--- src/rtl/muldiv_ctrl_if.sv ---
// muldiv_ctrl_if: handshake between the EX-stage M-extension controller and
// the iterative multiply/divide unit.
//   md_start_o   ctrl -> unit  one-cycle start pulse
//   md_op_o      ctrl -> unit  RV32M funct3 of the operation
//   md_a_o/b_o   ctrl -> unit  operands, held stable while the unit works
//   md_kill_o    ctrl -> unit  one-cycle abort pulse
//   md_done_i    unit -> ctrl  completion strobe
//   md_result_i  unit -> ctrl  result, valid with md_done_i
`timescale 1ns/1ps
interface muldiv_ctrl_if;
   logic        md_start_o;
   logic [2:0]  md_op_o;
   logic [31:0] md_a_o;
   logic [31:0] md_b_o;
   logic        md_kill_o;
   logic        md_done_i;
   logic [31:0] md_result_i;

   modport master (
      output md_start_o, md_op_o, md_a_o, md_b_o, md_kill_o,
      input  md_done_i, md_result_i
   );

   modport slave (
      input  md_start_o, md_op_o, md_a_o, md_b_o, md_kill_o,
      output md_done_i, md_result_i
   );
endinterface

--- src/rtl/muldiv_ctrl.sv ---
// muldiv_ctrl: sequences one RV32M instruction in EX through an iterative
// mul/div unit. Stalls the front of the pipe while the unit works, resolves
// divide-by-zero and signed-overflow cases locally, and aborts on a watchdog.
//   clk, rst_n           clock, asynchronous active-low reset
//   ex_is_muldiv_i       nonzero = M-extension instruction in EX
//   ex_funct3_i          RV32M operation
//   ex_rs1/rs2_val_i     forwarded operands
//   ex_rd_addr_i         destination register
//   flush_i              EX-stage flush
//   md                   unit handshake (muldiv_ctrl_if.master)
//   stall_o              holds IF/ID and ID/EX
//   result_valid_o       one-cycle writeback strobe with result_o/result_rd_o
//   timeout_o            one-cycle pulse on watchdog abort
//
// state | meaning
// IDLE  | waiting for an M instruction in EX
// ISSUE | start pulse to the unit, watchdog armed
// WAIT  | unit busy; done, flush or watchdog expiry leaves
// DONE  | result presented for one cycle, instruction leaves EX
`timescale 1ns/1ps
module muldiv_ctrl #(
   parameter int TIMEOUT = 64
) (
   input  logic                clk,
   input  logic                rst_n,
   input  logic [1:0]          ex_is_muldiv_i,
   input  logic [2:0]          ex_funct3_i,
   input  logic [31:0]         ex_rs1_val_i,
   input  logic [31:0]         ex_rs2_val_i,
   input  logic [4:0]          ex_rd_addr_i,
   input  logic                flush_i,
   muldiv_ctrl_if.master       md,
   output logic                stall_o,
   output logic                result_valid_o,
   output logic [31:0]         result_o,
   output logic [4:0]          result_rd_o,
   output logic                timeout_o
);
   localparam int CW = $clog2(TIMEOUT + 1);

   typedef enum logic [1:0] {IDLE, ISSUE, WAIT, DONE} state_t;

   state_t      state_q, state_d;
   logic [2:0]  op_q, op_d;
   logic [31:0] a_q, a_d;
   logic [31:0] b_q, b_d;
   logic [4:0]  rd_q, rd_d;
   logic [31:0] res_q, res_d;
   logic [CW-1:0] wdog_q, wdog_d;
   logic        start_c, kill_c;

   logic req, is_div, div_zero, div_ovf;

   assign req      = (ex_is_muldiv_i != 2'b00) && !flush_i;
   assign is_div   = ex_funct3_i[2];
   assign div_zero = is_div && (ex_rs2_val_i == 32'd0);
   // signed DIV/REM only (funct3[0] clear)
   assign div_ovf  = is_div && !ex_funct3_i[0] &&
                     (ex_rs1_val_i == 32'h8000_0000) && (ex_rs2_val_i == 32'hFFFF_FFFF);

   always_ff @(posedge clk or negedge rst_n) begin
      if (!rst_n) begin
         state_q <= IDLE;
         op_q    <= '0;
         a_q     <= '0;
         b_q     <= '0;
         rd_q    <= '0;
         res_q   <= '0;
         wdog_q  <= '0;
      end else begin
         state_q <= state_d;
         op_q    <= op_d;
         a_q     <= a_d;
         b_q     <= b_d;
         rd_q    <= rd_d;
         res_q   <= res_d;
         wdog_q  <= wdog_d;
      end
   end

   always_comb begin
      state_d        = state_q;
      op_d           = op_q;
      a_d            = a_q;
      b_d            = b_q;
      rd_d           = rd_q;
      res_d          = res_q;
      wdog_d         = wdog_q;
      start_c        = 1'b0;
      kill_c         = 1'b0;
      stall_o        = 1'b0;
      result_valid_o = 1'b0;
      timeout_o      = 1'b0;

      case (state_q)
         IDLE: begin
            if (req) begin
               stall_o = 1'b1;
               op_d    = ex_funct3_i;
               a_d     = ex_rs1_val_i;
               b_d     = ex_rs2_val_i;
               rd_d    = ex_rd_addr_i;
               if (div_zero) begin
                  res_d   = ex_funct3_i[1] ? ex_rs1_val_i : 32'hFFFF_FFFF;
                  state_d = DONE;
               end else if (div_ovf) begin
                  res_d   = ex_funct3_i[1] ? 32'd0 : 32'h8000_0000;
                  state_d = DONE;
               end else begin
                  state_d = ISSUE;
               end
            end
         end

         ISSUE: begin
            if (flush_i) begin
               kill_c  = 1'b1;
               state_d = IDLE;
            end else begin
               start_c = 1'b1;
               stall_o = 1'b1;
               wdog_d  = CW'(TIMEOUT - 1);
               state_d = WAIT;
            end
         end

         WAIT: begin
            if (flush_i) begin
               kill_c  = 1'b1;
               state_d = IDLE;
            end else if (md.md_done_i) begin
               stall_o = 1'b1;
               res_d   = md.md_result_i;
               state_d = DONE;
            end else if (wdog_q == '0) begin
               // watchdog terminal count: this is the TIMEOUT-th WAIT cycle
               stall_o   = 1'b1;
               timeout_o = 1'b1;
               kill_c    = 1'b1;
               res_d     = 32'd0;
               state_d   = DONE;
            end else begin
               stall_o = 1'b1;
               wdog_d  = wdog_q - CW'(1);
            end
         end

         DONE: begin
            result_valid_o = !flush_i;
            state_d        = IDLE;
         end

         default: state_d = IDLE;
      endcase
   end

   assign md.md_start_o = start_c;
   assign md.md_kill_o  = kill_c;
   assign md.md_op_o    = op_q;
   assign md.md_a_o     = a_q;
   assign md.md_b_o     = b_q;
   assign result_o      = res_q;
   assign result_rd_o   = rd_q;
endmodule

--- src/flat_wrapper.sv ---
// flat-port wrapper written by rule: the top's interface ports become plain ports
module muldiv_ctrl_flat 
#(
   parameter int TIMEOUT = 64
)
  (clk, rst_n, ex_is_muldiv_i, ex_funct3_i, ex_rs1_val_i, ex_rs2_val_i, ex_rd_addr_i, flush_i, stall_o, result_valid_o, result_o, result_rd_o, timeout_o, md_md_start_o, md_md_op_o, md_md_a_o, md_md_b_o, md_md_kill_o, md_md_done_i, md_md_result_i);
  muldiv_ctrl_if md_i ();
  input  logic clk;
  input  logic rst_n;
  input  logic [1:0] ex_is_muldiv_i;
  input  logic [2:0] ex_funct3_i;
  input  logic [31:0] ex_rs1_val_i;
  input  logic [31:0] ex_rs2_val_i;
  input  logic [4:0] ex_rd_addr_i;
  input  logic flush_i;
  output logic stall_o;
  output logic result_valid_o;
  output logic [31:0] result_o;
  output logic [4:0] result_rd_o;
  output logic timeout_o;
  output wire logic [$bits(md_i.md_start_o)-1:0] md_md_start_o;
  output wire logic [$bits(md_i.md_op_o)-1:0] md_md_op_o;
  output wire logic [$bits(md_i.md_a_o)-1:0] md_md_a_o;
  output wire logic [$bits(md_i.md_b_o)-1:0] md_md_b_o;
  output wire logic [$bits(md_i.md_kill_o)-1:0] md_md_kill_o;
  input wire logic [$bits(md_i.md_done_i)-1:0] md_md_done_i;
  input wire logic [$bits(md_i.md_result_i)-1:0] md_md_result_i;
  assign md_md_start_o = md_i.md_start_o;
  assign md_md_op_o = md_i.md_op_o;
  assign md_md_a_o = md_i.md_a_o;
  assign md_md_b_o = md_i.md_b_o;
  assign md_md_kill_o = md_i.md_kill_o;
  assign md_i.md_done_i = md_md_done_i;
  assign md_i.md_result_i = md_md_result_i;
  muldiv_ctrl #(.TIMEOUT(TIMEOUT)) u_core (.clk(clk), .rst_n(rst_n), .ex_is_muldiv_i(ex_is_muldiv_i), .ex_funct3_i(ex_funct3_i), .ex_rs1_val_i(ex_rs1_val_i), .ex_rs2_val_i(ex_rs2_val_i), .ex_rd_addr_i(ex_rd_addr_i), .flush_i(flush_i), .md(md_i), .stall_o(stall_o), .result_valid_o(result_valid_o), .result_o(result_o), .result_rd_o(result_rd_o), .timeout_o(timeout_o));
endmodule
--- config.mk ---
export PLATFORM = ihp-sg13g2
export DESIGN_NAME = muldiv_ctrl_flat
export DESIGN_NICKNAME = d
export VERILOG_FILES = /design/src/rtl/muldiv_ctrl_if.sv /design/src/rtl/muldiv_ctrl.sv /design/src/flat_wrapper.sv
export SDC_FILE = /design/constraint.sdc
export NUM_CORES = 1
export LEC_CHECK = 0
export BUFFER_PORTS_ARGS = -buffer_cell sg13g2_buf_2
export CORE_UTILIZATION = 35
export DETAILED_ROUTE_END_ITERATION = 8
export REMOVE_ABC_BUFFERS = 1
export SETUP_SLACK_MARGIN = 0.3
export SYNTH_ARGS = -nofsm -noshare
export SYNTH_HDL_FRONTEND = slang
export SYNTH_SLANG_ARGS = --single-unit
--- constraint.sdc ---
create_clock -name clk -period 1.51 [get_ports clk]
set_clock_uncertainty 0.1 [all_clocks]
set_input_delay 0.2265 -clock clk [delete_from_list [all_inputs] [get_ports clk]]
set_output_delay 0.2265 -clock clk [all_outputs]
set_load 0.01 [all_outputs]
# [Yosys cells after proc, flatten, opt, wreduce, memory -nomap -nowiden]
# Cells that the tools add are included.
[totals] ff_bits=113 word_cells=73 input_bits=110 output_inout_bits=109
[classes] n_reduce_logical=18 add_sub_neg=1 eq_ne=13 mux=34
[op_table] operator="32-bit two-way mux" n=8
[op_table] operator="32-bit == test (second input constant)" n=2
[op_table] operator="32-bit one-hot mux with 2 select lines" n=1
[op_table] operator="32-bit zero test" n=1
[op_table] operator="7-bit two-way mux" n=4
[op_table] operator="2-bit two-way mux" n=7
[op_table] operator="7-bit one-hot mux with 2 select lines" n=1
[op_table] operator="1-bit two-way mux" n=10
[op_table] operator="5-bit AND reduction" n=2
[op_table] operator="2-bit inequality test (second input constant)" n=4
[op_table] operator="2-bit one-hot mux with 4 select lines" n=1
[op_table] operator="7-bit zero test" n=1
[op_table] operator="7-bit by 1-bit subtractor with 7-bit output (second input constant)" n=1
[op_table] operator="2-bit nonzero test" n=3
[op_table] operator="1-bit logical AND" n=5
[op_table] operator="2-bit == test (second input constant)" n=2
[op_table] operator="4-bit by 3-bit inequality test with 1-bit output (second input constant)" n=1
[op_table] operator="1-bit one-hot mux with 2 select lines" n=2
[op_table] operator="2-bit AND reduction" n=2
[op_table] operator="3-bit by 1-bit inequality test with 1-bit output (second input constant)" n=1
[op_table] operator="3-bit by 2-bit inequality test with 1-bit output (second input constant)" n=1
[op_table] operator="2-bit by 1-bit == test with 1-bit output (second input constant)" n=1
[op_table] operator="1-bit zero test" n=2
[op_table] operator="2-bit zero test" n=1
[op_table] operator="2 further kinds" n=2

# [Longest topological paths before layout]
# Gate-level depths: netlist (run 1).
[depth] depth_word=8 depth_mapped=9 ltp_nobuf=6

# [Worst setup path after synthesis (run 1)]
# No wires, ideal clock.
[synth_path] path_kind="input -> register" startpoint="input port ex_rs1_val_i[26]" endpoint="register u_core.res_q[19] (netlist: u_core.result_o[19])" slack_ps=-71 arrival_ps=1359 t_required_ps=1288 stages=8 path_buffers=2 cell_sequence="nor4_2 -> nand4_1 -> nor4_1 -> nand4_1 -> a221oi_1 -> buf_8 -> buf_16 -> mux2_1"
[synth_between] elab_chain_len=5
[synth_rtl] element="start: declaration" line_no="flat_wrapper.sv:12" source="input logic [31:0] ex_rs1_val_i;"
[synth_rtl] element="32-bit == test" line_no="muldiv_ctrl.sv:59" source="(ex_rs1_val_i == 32'h8000_0000) && (ex_rs2_val_i == 32'hFFFF_FFFF);"
[synth_rtl] element="1-bit logical AND" line_no="muldiv_ctrl.sv:58" source="assign div_ovf = is_div && !ex_funct3_i[0] &&"
[synth_rtl] element="1-bit logical AND" line_no="muldiv_ctrl.sv:59"
[synth_rtl] element="3-bit by 1-bit inequality test with 1-bit output (no source line)"
[synth_rtl] element="5-bit AND reduction (no source line)"
[synth_rtl] element="end signal: assignment" line_no="muldiv_ctrl.sv:76" source="res_q <= res_d;"
[synth_rtl] element="end: declaration" line_no="muldiv_ctrl.sv:48" source="logic [31:0] res_q, res_d;"
# Every way passes these cells.
# A chain may end at the register's enable or synchronous reset.

# [Worst setup path after layout (run 1)]
[layout_path] startpoint="register u_core.wdog_q[2]" endpoint="output port md_md_kill_o"
[layout_between] elab_chain_len=5
[layout_rtl] element="start: declaration" line_no="muldiv_ctrl.sv:49" source="logic [CW-1:0] wdog_q, wdog_d;"
[layout_rtl] element="start signal: assignment" line_no="muldiv_ctrl.sv:77" source="wdog_q <= wdog_d;"
[layout_rtl] element="7-bit zero test" line_no="muldiv_ctrl.sv:135" source="end else if (wdog_q == '0) begin"
[layout_rtl] element="1-bit two-way mux" line_no="muldiv_ctrl.sv:135"
[layout_rtl] element="1-bit two-way mux" line_no="muldiv_ctrl.sv:131" source="end else if (md.md_done_i) begin"
[layout_rtl] element="1-bit two-way mux" line_no="muldiv_ctrl.sv:128" source="if (flush_i) begin"
[layout_rtl] element="1-bit one-hot mux with 2 select lines" line_no="muldiv_ctrl.sv:95" source="case (state_q)"
[layout_rtl] element="end: declaration" line_no="flat_wrapper.sv:25" source="output wire logic [$bits(md_i.md_kill_o)-1:0] md_md_kill_o;"
# Every way passes these cells.

==> results.sh, run 1 <==
export IMPL_max_freq_ghz=0.609
export IMPL_slowest_delay_ps=230
export IMPL_syn_to_final_growth_pct=60.2
export IMPL_grt_util_metal2_pct=20.9
export IMPL_crit_slowest_cell="or4_1"
export IMPL_setup_violations=2
export IMPL_dieHeight_um=201
export IMPL_p_seq_share_pct=44.2
export IMPL_start_util_pct=35.9
export IMPL_ant_nets=0
export IMPL_ys_warn_count=1
export IMPL_share_comb_of_total_power_pct=20.9
export IMPL_synthDistinctLibCells=33
export IMPL_period_needed_ps=1640
export IMPL_wl_per_cell_um=30.4
export IMPL_fin_ws_ps=-133
export IMPL_drc=0
export IMPL_tightest_slew_ps=259
export IMPL_syn_area_per_cell_um2=21.8
export IMPL_synth_ff_type="dfrbpq_1"
export IMPL_insertion_delay_ps=370
export IMPL_place_gp_congestion=0.571
export IMPL_p_sw_share_pct=20.5
export IMPL_cp_start_kind="flop"
export IMPL_grt_ovfl_total=0
export IMPL_top_usage_layer="Metal2"
export IMPL_cp_data_arrival_time_ps=1320
export IMPL_status="complete, but fails checks"
export IMPL_postSynthCellCount=444
export IMPL_fin_area_um2=15500
export IMPL_drv_fanout=1
export IMPL_p_int_mw=10.0
export IMPL_ir_worst_vdd_uv=12100
export IMPL_cts_reportedPaths_clkPinSlew_ps=30
export IMPL_finalWirelength_mm=26.6
export IMPL_dpl_hpwl_mm=21.0
export IMPL_grt_pass1_vias=5245
export IMPL_hold_violations=0
export IMPL_antenna_found_initial=0
export IMPL_netlist_area_um2=9660
export IMPL_rsz0062_at_grt="yes"
export IMPL_first_iter_violations=244
export IMPL_crit_type="reg2out"
export IMPL_use_metal3_pct=14.0
export IMPL_tap_cells=0
export IMPL_grt_max_degree=17
export IMPL_p_sw_mw=2.58
export IMPL_diodes=0
export IMPL_relSlewSlack_pct=89.7
export IMPL_grt_pass1_wl_mm=38.1
export IMPL_cp_required_ps=1180
export IMPL_grt_usage_pct=8.59
export IMPL_final_nets=973
export IMPL_clock_sinks=113
export IMPL_vias=4778
export IMPL_drv_cap=0
export IMPL_numPortBuffers=218
export IMPL_clockPowerShare_pct=34.9
export IMPL_power_density_nw_per_um2=814
export IMPL_cts_max_level=5
export IMPL_dp_cells=772
export IMPL_fin_cells=876
export IMPL_coreArea_um2=26900
export IMPL_viasPerCell=5.45
export IMPL_fp_dieArea_um2=40400
export IMPL_ys_seq_area_share_pct=57.3
export IMPL_crit_chain="or4_1 -> nor4_2 -> buf_2 -> a21oi_2 -> o21ai_1 -> buf_2"
export IMPL_crit_path_end_kind="output pin"
export IMPL_cts_made_buffers=49
export IMPL_cts_buffer_depth=3
export IMPL_cts_tree="done"
export IMPL_violations="fanout limit, setup timing"
export IMPL_die_width_um=201
export IMPL_crit_top_cell="buf_2"
export IMPL_use_metal4_pct=0.111
export IMPL_place_area_um2=12500
export IMPL_layout_drive_gt1_share_pct=39.3
export IMPL_io_pins=219
export IMPL_hold_path_class="in2reg"
export IMPL_slew_viol_final=0
export IMPL_crit_fanout=2
export IMPL_core_rowCount=43
export IMPL_p_leak_nw=867
export IMPL_period_share_pct=109
export IMPL_ys_ff_latch=113
export IMPL_first_pass_iters=4
export IMPL_cts_root_buf="buf_8"
## synth_stat cells (2+ instances only)
| library cell | count | area (um^2) |
|---|---|---|
| nand4_1 | 10 | 109 |
| inv_1 | 11 | 59.9 |
| nand2b_1 | 3 | 27.2 |
| dfrbpq_1 | 113 | 5540 |
| a221oi_1 | 3 | 43.5 |
| buf_8 | 2 | 47.2 |
| nor2b_1 | 35 | 318 |
| nor4_1 | 12 | 131 |
| mux2_1 | 104 | 1890 |
| and2_1 | 7 | 63.5 |
| nand3_1 | 2 | 18.1 |
| nor3_1 | 10 | 90.7 |
| buf_1 | 16 | 116 |
| a21oi_1 | 5 | 45.4 |
| nand2_1 | 41 | 298 |
| o21ai_1 | 35 | 318 |
| mux2_2 | 2 | 39.9 |
| buf_16 | 3 | 136 |
| nor4_2 | 5 | 109 |
| nor2_1 | 10 | 72.6 |
| or4_1 | 2 | 29.0 |
| dlygate4sd1_1 | 2 | 29.0 |
## power groups by stage
stage,combinational (mW),sequential (mW),clock (mW)
after global placement,2.16,5.56,0
final,2.63,5.56,4.40
after detailed placement,2.18,5.58,0
after CTS,2.33,5.57,4.43
after global routing,2.80,5.64,4.60
after floorplan,1.06,5.67,0
## layout make-up
cell class,instances,area (um^2)
clock buffer,49,1500
clock inverter,15,81.6
fill,1405,11400
inverter,11,59.9
multi-input combinational,294,3770
sequential,113,5540
timing repair buffer,394,4520
## metal layers
layer	vias to the layer above	wire (um)
Metal1	2521	-
Metal2	2175	14500
Metal5	-	5
Metal3	80	11600
Metal4	2	568
## worst max-delay path, delay by kind of cell, from the launching register on
| family | cells | cell delay (ps) |
|---|---|---|
| compound gates | 2 | 170 |
| buf+inv | 2 | 240 |
| flops | 1 | 180 |
| simple gates | 2 | 350 |
## what timing repair did
action / in CTS / in global routing
pin swaps: 12 / 7
resized for setup: 43 / 48
endpoints found under the hold margin: 16 / 0
endpoints found under the setup margin: 101 / 99
setup buffers: 6 / 18
hold buffers: 16 / 0
## cells in the final DEF (no fill, tap or decap), types with 2 or more instances in the layout
master | netlist | routed
a21oi_1 | 5 | 2
a21oi_2 | 0 | 3
a221oi_1 | 3 | 3
and2_1 | 7 | 7
buf_1 | 16 | 108
buf_16 | 3 | 37
buf_2 | 1 | 228
buf_4 | 1 | 5
buf_8 | 2 | 49
dfrbpq_1 | 113 | 112
dlygate4sd3_1 | 0 | 16
inv_1 | 11 | 26
mux2_1 | 104 | 104
mux2_2 | 2 | 2
nand2_1 | 41 | 40
nand2_2 | 1 | 2
nand2b_1 | 3 | 3
nand3_1 | 2 | 2
nand4_1 | 10 | 10
nor2_1 | 10 | 8
nor2_2 | 0 | 2
nor2b_1 | 35 | 33
nor2b_2 | 0 | 2
nor3_1 | 10 | 7
nor3_2 | 1 | 4
nor4_1 | 12 | 10
nor4_2 | 5 | 7
o21ai_1 | 35 | 35
or4_1 | 2 | 2
## kinds of logic (layout without fill, tap and decap cells)
family | count (synthesis) | in the layout | share of synthesized area (%)
and+or+nand+nor | 143 | 143 | 13.9
AOI/OAI and AO/OA | 45 | 45 | 4.45
buffers and inverters | 37 | 469 | 4.41
muxes | 106 | 106 | 20.0
DFF | 113 | 113 | 57.3
## flip-flops by register name, indices dropped and copies added, names as in the netlist
name,cells
u_core.md.md_b_o,32
u_core.state_q,2
u_core.result_rd_o,5
u_core.result_o,32
u_core.md.md_a_o,32
u_core.wdog_q,7
u_core.md.md_op_o,3
## metrics by stage
stage / total power [mW] / worst slack, ps / setup TNS [ps] / util [%] / hold slack (ps)
after floorplan: 6.73 / -4730 / -359320 / - / 167
after global routing: 13.0 / -207 / -3490 / 57.5 / 7.12
after CTS: 12.3 / -186 / -688 / 54.6 / 10.5
final: 12.6 / -133 / -246 / 57.5 / 26.8
after detailed placement: 7.76 / -470 / -13860 / 46.4 / 178
after global placement: 7.72 / -427 / -12900 / 46.4 / 177
## final timing paths
kind	start	to	slack (ps)	depth (start not counted)
setup / recovery	u_core.wdog_q[2]	md_md_kill_o	-130	6
hold / removal	ex_rs2_val_i[18]	u_core.md.md_b_o[18]	30	3
setup reg to reg	u_core.wdog_q[2]	u_core.result_o[31]	10	8
hold reg to reg	u_core.wdog_q[6]	u_core.wdog_q[6]	190	1
max in group asynchronous	rst_n	u_core.result_rd_o[0]	870	3
min in group asynchronous	rst_n	u_core.result_o[9]	130	2
Power figures use the tool's default switching activity.
==> run 2, diff against run 1 <==
--- a/config.mk
+++ b/config.mk
@@ -6,7 +6,8 @@
 export NUM_CORES = 1
 export LEC_CHECK = 0
 export BUFFER_PORTS_ARGS = -buffer_cell sg13g2_buf_2
-export CORE_UTILIZATION = 35
+export CORE_MARGIN = 20
+export CORE_UTILIZATION = 30
 export DETAILED_ROUTE_END_ITERATION = 8
 export REMOVE_ABC_BUFFERS = 1
 export SETUP_SLACK_MARGIN = 0.3
==> run 2 against run 1 <==
The flow still finishes with violations (fanout limit, setup timing). Via count is essentially flat. Flip-flop and latch count is the same. Register-to-register slack got worse by 20 ps. Final area shrank 0.53%. Global-route usage is 1.0 points lower. Die area grew 19%. First-iteration DRC count up 5.3%. Clock power hardly changed. Utilization is 8.0 points lower. Sequential power fell by 0.7%. Combinational power barely moved. Worst setup slack worse by 17 ps. Largest power group unchanged. Highest routed layer is now Metal4.
==> results.sh, run 2 (synthesized netlist as in run 1, its figures left out) <==
export IMPL_slew_viol_final=0
export IMPL_wl_metal2_mm=14.4
export IMPL_grt_usage_pct=7.55
export IMPL_cp_top_family="simple AND/OR/NAND/NOR gates"
export IMPL_drc=0
export IMPL_final_common_cell="buf_2"
export IMPL_place_gp_congestion=0.585
export IMPL_crit_fanout=4
export IMPL_hold_violations=0
export IMPL_final_nets=981
export IMPL_grt_pass1_wl_mm=39.6
export IMPL_power_density_nw_per_um2=814
export IMPL_cts_reportedPaths_clkPinSlew_ps=20
export IMPL_core_rowCount=46
export IMPL_diodes=0
export IMPL_r2r_slack_ps=-10
export IMPL_layout_common_cells="buf_2 (237), dfrbpq_1 (113), buf_1 (111), mux2_1 (104), buf_8 (50)"
export IMPL_status="complete, but fails checks"
export IMPL_slowest_delay_ps=250
export IMPL_cp_data_arrival_time_ps=1330
export IMPL_insertion_delay_ps=360
export IMPL_finalWirelength_mm=27.7
export IMPL_ir_worst_vdd_uv=18000
export IMPL_path_buf_inv=3
export IMPL_io_pins=219
export IMPL_clock_sinks=113
export IMPL_relSlewSlack_pct=90.7
export IMPL_crit_type="reg2out"
export IMPL_syn_to_final_growth_pct=59.4
export IMPL_cts_tree="done"
export IMPL_drv_cap=0
export IMPL_cp_start_kind="flop"
export IMPL_period_needed_ps=1660
export IMPL_cts_root_buf="buf_8"
export IMPL_start_util_pct=31.0
export IMPL_tightest_slew_ps=233
export IMPL_viasPerCell=5.40
export IMPL_crit_path_end_kind="output pin"
export IMPL_grt_max_degree=17
export IMPL_dieHeight_um=219
export IMPL_drv_fanout=1
export IMPL_vias=4777
export IMPL_coreArea_um2=31100
export IMPL_wl_metal4_um=556
export IMPL_p_leak_nw=1130
export IMPL_antenna_found_initial=0
export IMPL_die_width_um=219
export IMPL_first_pass_iters=4
export IMPL_numPortBuffers=218
export IMPL_wl_per_cell_um=31.3
export IMPL_crit_chain="or4_1 -> nor4_2 -> buf_2 -> buf_2 -> and2_1 -> buf_2"
export IMPL_finalSetupTns_ps=-316
export IMPL_dp_cells=781
export IMPL_fp_dieArea_um2=48100
export IMPL_cp_required_ps=1180
export IMPL_max_freq_ghz=0.603
export IMPL_rsz0062_at_grt="yes"
export IMPL_crit_top_cell="buf_2"
export IMPL_ant_nets=0
export IMPL_hold_path_class="in2reg"
export IMPL_fin_cells=884
export IMPL_fin_ws_ps=-149
export IMPL_tap_cells=0
export IMPL_routed_wl_metal3_mm=12.8
export IMPL_dpl_hpwl_mm=22.4
export IMPL_grt_pass1_vias=5362
export IMPL_setup_violations=8
export IMPL_period_share_pct=110
export IMPL_layout_drive_gt1_share_pct=39.5
export IMPL_first_iter_violations=257
export IMPL_crit_slowest_cell="or4_1"
export IMPL_grt_ovfl_total=0
export IMPL_violations="fanout limit, setup timing"
export IMPL_cts_made_buffers=49
export IMPL_cts_buffer_depth=3
export IMPL_cts_max_level=5
run 2: cell types whose count changed in the layout (fill, tap and decap cells not counted), moves of 2 or more:
cell and delta:
buf_16 -4, buf_2 +9, buf_1 +3, a21oi_2 +2
dlygate4sd3_1 -2, a21oi_1 -2
run 2: tightest hold or removal path: stages:
cell    delay (ps)
buf_2           60
buf_1           60
mux2_1          80
run 2: per-stage QoR:
stage / instance area, um^2 / hold slack (ps) / utilization (%) / setup WS [ps] / total power [mW]
2_1_floorplan: 9290 / 167 / - / -4730 / 6.73
3_3_place_gp: 12600 / 180 / 40.4 / -426 / 7.78
3_5_place_dp: 12600 / 180 / 40.4 / -466 / 7.80
4_1_cts: 14600 / 0.767 / 46.9 / -175 / 12.3
5_1_grt: 15400 / 10.1 / 49.4 / -233 / 13.0
6_report: 15400 / 30.7 / 49.4 / -149 / 12.5
run 2: final cells by class:
| cell class | instances | area (um^2) |
|---|---|---|
| clock buffers | 49 | 1500 |
| clock inverters | 15 | 81.6 |
| fillers | 1740 | 15700 |
| inverters | 11 | 59.9 |
| multi-input cells | 294 | 3770 |
| flip-flops and latches | 113 | 5540 |
| repair buffers | 402 | 4440 |
run 2: power by group:
group          internal (mW)  switching, mW
combinational           1.58           1.06
clock                   3.16           1.22
sequential              5.23          0.294
total                   9.97           2.57
run 2: path summary, 6_finish.rpt:
kind / from / end / cells after the start
setup / recovery: u_core.wdog_q[1] / timeout_o / 6
hold / removal: ex_rs2_val_i[18] / u_core.md.md_b_o[18] / 3
setup reg to reg: u_core.wdog_q[1] / u_core.result_o[14] / 8
hold reg to reg: u_core.wdog_q[6] / u_core.wdog_q[6] / 1
max in group asynchronous: rst_n / u_core.md.md_op_o[1] / 3
min in group asynchronous: rst_n / u_core.result_o[20] / 1
run 2: layer usage:
metal / part of all wire, % / GRT usage [%] / vias to the layer above
Metal1: - / - / 2539
Metal2: 52 / 17.8 / 2173
Metal3: 46 / 12.9 / 65
Metal4: 2.0 / 0 / 0
Metal5: 0 / 0 / -
run 2: what timing repair did:
action | 4_1_cts | 5_1_grt
pin swaps | 12 | 11
cloned | 0 | 0
hold buffers | 14 | 0
gates resized for setup | 34 | 56
setup buffers | 8 | 17
hold endpoints to repair | 14 | 0
endpoints found under the setup margin | 101 | 97
==> run 3, diff against run 2 <==
--- a/config.mk
+++ b/config.mk
@@ -7,7 +7,7 @@
 export LEC_CHECK = 0
 export BUFFER_PORTS_ARGS = -buffer_cell sg13g2_buf_2
 export CORE_MARGIN = 20
-export CORE_UTILIZATION = 30
+export CORE_UTILIZATION = 35
 export DETAILED_ROUTE_END_ITERATION = 8
 export REMOVE_ABC_BUFFERS = 1
 export SETUP_SLACK_MARGIN = 0.3
==> run 3 against run 2 <==
The run still ends with fanout limit, setup timing unresolved. Worst setup slack better by 41 ps. Non-clock buffer count is 8 lower. Clock power hardly changed. Sequential share of layout area is 1.1 points higher. Combinational power is 7.6% lower. Via count is 2.0% higher. Largest power group unchanged. Die area is 12% lower. Utilization is 6.0 points higher. Sequential power hardly changed.
==> results.sh, run 3 (synthesized netlist as in run 1, its figures left out) <==
export IMPL_diodes=0
export IMPL_setup_violations=32
export IMPL_period_share_pct=107
export IMPL_first_iter_violations=192
export IMPL_dpl_hpwl_mm=22.1
export IMPL_p_int_mw=9.81
export IMPL_cts_max_level=5
export IMPL_cp_data_arrival_time_ps=1290
export IMPL_hold_start="ex_funct3_i[2]"
export IMPL_die_width_um=206
export IMPL_utilization_pct=55.5
export IMPL_core_rowCount=43
export IMPL_crit_type="reg2out"
export IMPL_crit_fanout=4
export IMPL_layout_drive_gt1_share_pct=39.4
export IMPL_slew_viol_final=0
export IMPL_layout_common_cells="buf_2 (236), buf_1 (116), dfrbpq_1 (111), mux2_1 (104), buf_8 (55)"
export IMPL_routed_wl_metal3_mm=12.1
export IMPL_start_util_pct=35.9
export IMPL_final_nets=973
export IMPL_drc=0
export IMPL_relSlewSlack_pct=89.1
export IMPL_whs_path_depth=3
export IMPL_grt_pass1_wl_mm=40.6
export IMPL_grt_max_degree=17
export IMPL_slowest_delay_ps=170
export IMPL_numPortBuffers=218
export IMPL_crit_top_cell="buf_2"
export IMPL_place_area_um2=12500
export IMPL_max_freq_ghz=0.618
export IMPL_cp_start_kind="flop"
export IMPL_hold_path_class="in2reg"
export IMPL_p_seq_share_pct=44.8
export IMPL_share_comb_of_total_power_pct=19.6
export IMPL_wl_metal2_mm=15.3
export IMPL_p_total_mw=12.4
export IMPL_finalWirelength_mm=27.6
export IMPL_rsz0062_at_grt="yes"
export IMPL_worstReg2RegStart="u_core.wdog_q[2]"
export IMPL_ant_nets=0
export IMPL_dieHeight_um=206
export IMPL_first_pass_iters=4
export IMPL_p_sw_mw=2.58
export IMPL_syn_to_final_growth_pct=54.6
export IMPL_grt_pass1_vias=5324
export IMPL_p_leak_nw=883
export IMPL_tap_cells=0
export IMPL_antenna_found_initial=0
export IMPL_dp_cells=779
export IMPL_violations="fanout limit, setup timing"
export IMPL_clock_sinks=113
export IMPL_io_pins=219
export IMPL_place_gp_congestion=0.579
export IMPL_r2r_cells=9
export IMPL_tightest_slew_ps=272
export IMPL_drv_fanout=1
export IMPL_hold_worst_slack_ps=33.9
export IMPL_period_needed_ps=1620
export IMPL_cp_required_ps=1180
export IMPL_vias=4871
export IMPL_critPathLaunch="u_core.state_q[1]"
export IMPL_wl_per_cell_um=31.5
export IMPL_hold_violations=0
export IMPL_fin_ws_ps=-108
export IMPL_cts_made_buffers=49
export IMPL_fp_dieArea_um2=42500
export IMPL_drv_cap=0
export IMPL_cts_tree="done"
export IMPL_viasPerCell=5.56
export IMPL_cts_root_buf="buf_8"
export IMPL_crit_slowest_cell="dfrbpq_1"
export IMPL_crit_path_end_kind="output pin"
export IMPL_clockPowerShare_pct=35.6
export IMPL_grt_ovfl_total=0
export IMPL_fin_cells=876
export IMPL_fin_area_um2=14900
export IMPL_crit_chain="buf_2 -> nor2b_1 -> nand2_2 -> buf_1 -> nor2_2 -> and2_1 -> buf_2"
export IMPL_power_density_nw_per_um2=830
export IMPL_final_common_cell="buf_2"
export IMPL_finalSetupTns_ps=-1760
export IMPL_p_sw_share_pct=20.8
export IMPL_status="complete, but fails checks"
export IMPL_wl_metal4_um=226
export IMPL_coreArea_um2=26900
export IMPL_cts_buffer_depth=3
export IMPL_ir_worst_vdd_uv=7540
export IMPL_place_ws_ps=-507
export IMPL_cts_reportedPaths_clkPinSlew_ps=20
export IMPL_grt_usage_pct=8.67
export IMPL_insertion_delay_ps=360
run 3: changes by cell type in the layout (fill, tap and decap cells not counted), moves of 4 or more:
cell           previous run  this run
buf_1                   111       116
buf_16                   33        21
buf_8                    50        55
dlygate4sd3_1            14        10
run 3: worst paths after layout:
check | to | slack [ps]
min in group asynchronous | u_core.result_o[15] | 60
setup / recovery | timeout_o | -110
hold reg to reg | u_core.wdog_q[6] | 180
setup reg to reg | u_core.result_o[31] | 0
max in group asynchronous | u_core.md.md_b_o[15] | 790
hold / removal | u_core.md.md_op_o[2] | 30
run 3: what timing repair did:
item / in CTS / in global routing
hold buffers: 10 / 0
pin swaps: 17 / 13
resized for setup: 51 / 16
endpoints found under the hold margin: 10 / 0
setup endpoints to repair: 100 / 74
setup buffers: 21 / 2
run 3: power groups by stage:
stage | logic (mW) | clock network, mW | registers (mW)
after floorplan | 1.06 | 0 | 5.67
after global placement | 2.17 | 0 | 5.55
after detailed placement | 2.21 | 0 | 5.58
after CTS | 2.41 | 4.45 | 5.56
after global routing | 2.61 | 4.61 | 5.63
final | 2.43 | 4.41 | 5.55
run 3: critical path: cells and delay by family, from the launching register on:
kind / cells / cell delay (ps)
buf+inv: 3 / 300
flops: 1 / 170
simple gates: 4 / 460
run 3: cell type report:
type,instances,area [um^2]
timing repair buffer,394,3960
clock buffer,49,1500
sequential,113,5540
multi-input combinational,294,3780
clock inverter,15,81.6
inverter,11,59.9
fill,1448,12000
run 3: routing by layer:
metal / share of wire [%] / up-vias / global-route usage [%]
Metal1: - / 2522 / -
Metal2: 55 / 2304 / 21.7
Metal3: 44 / 45 / 13.9
Metal4: 0.82 / 0 / 0
Metal5: 0 / - / 0
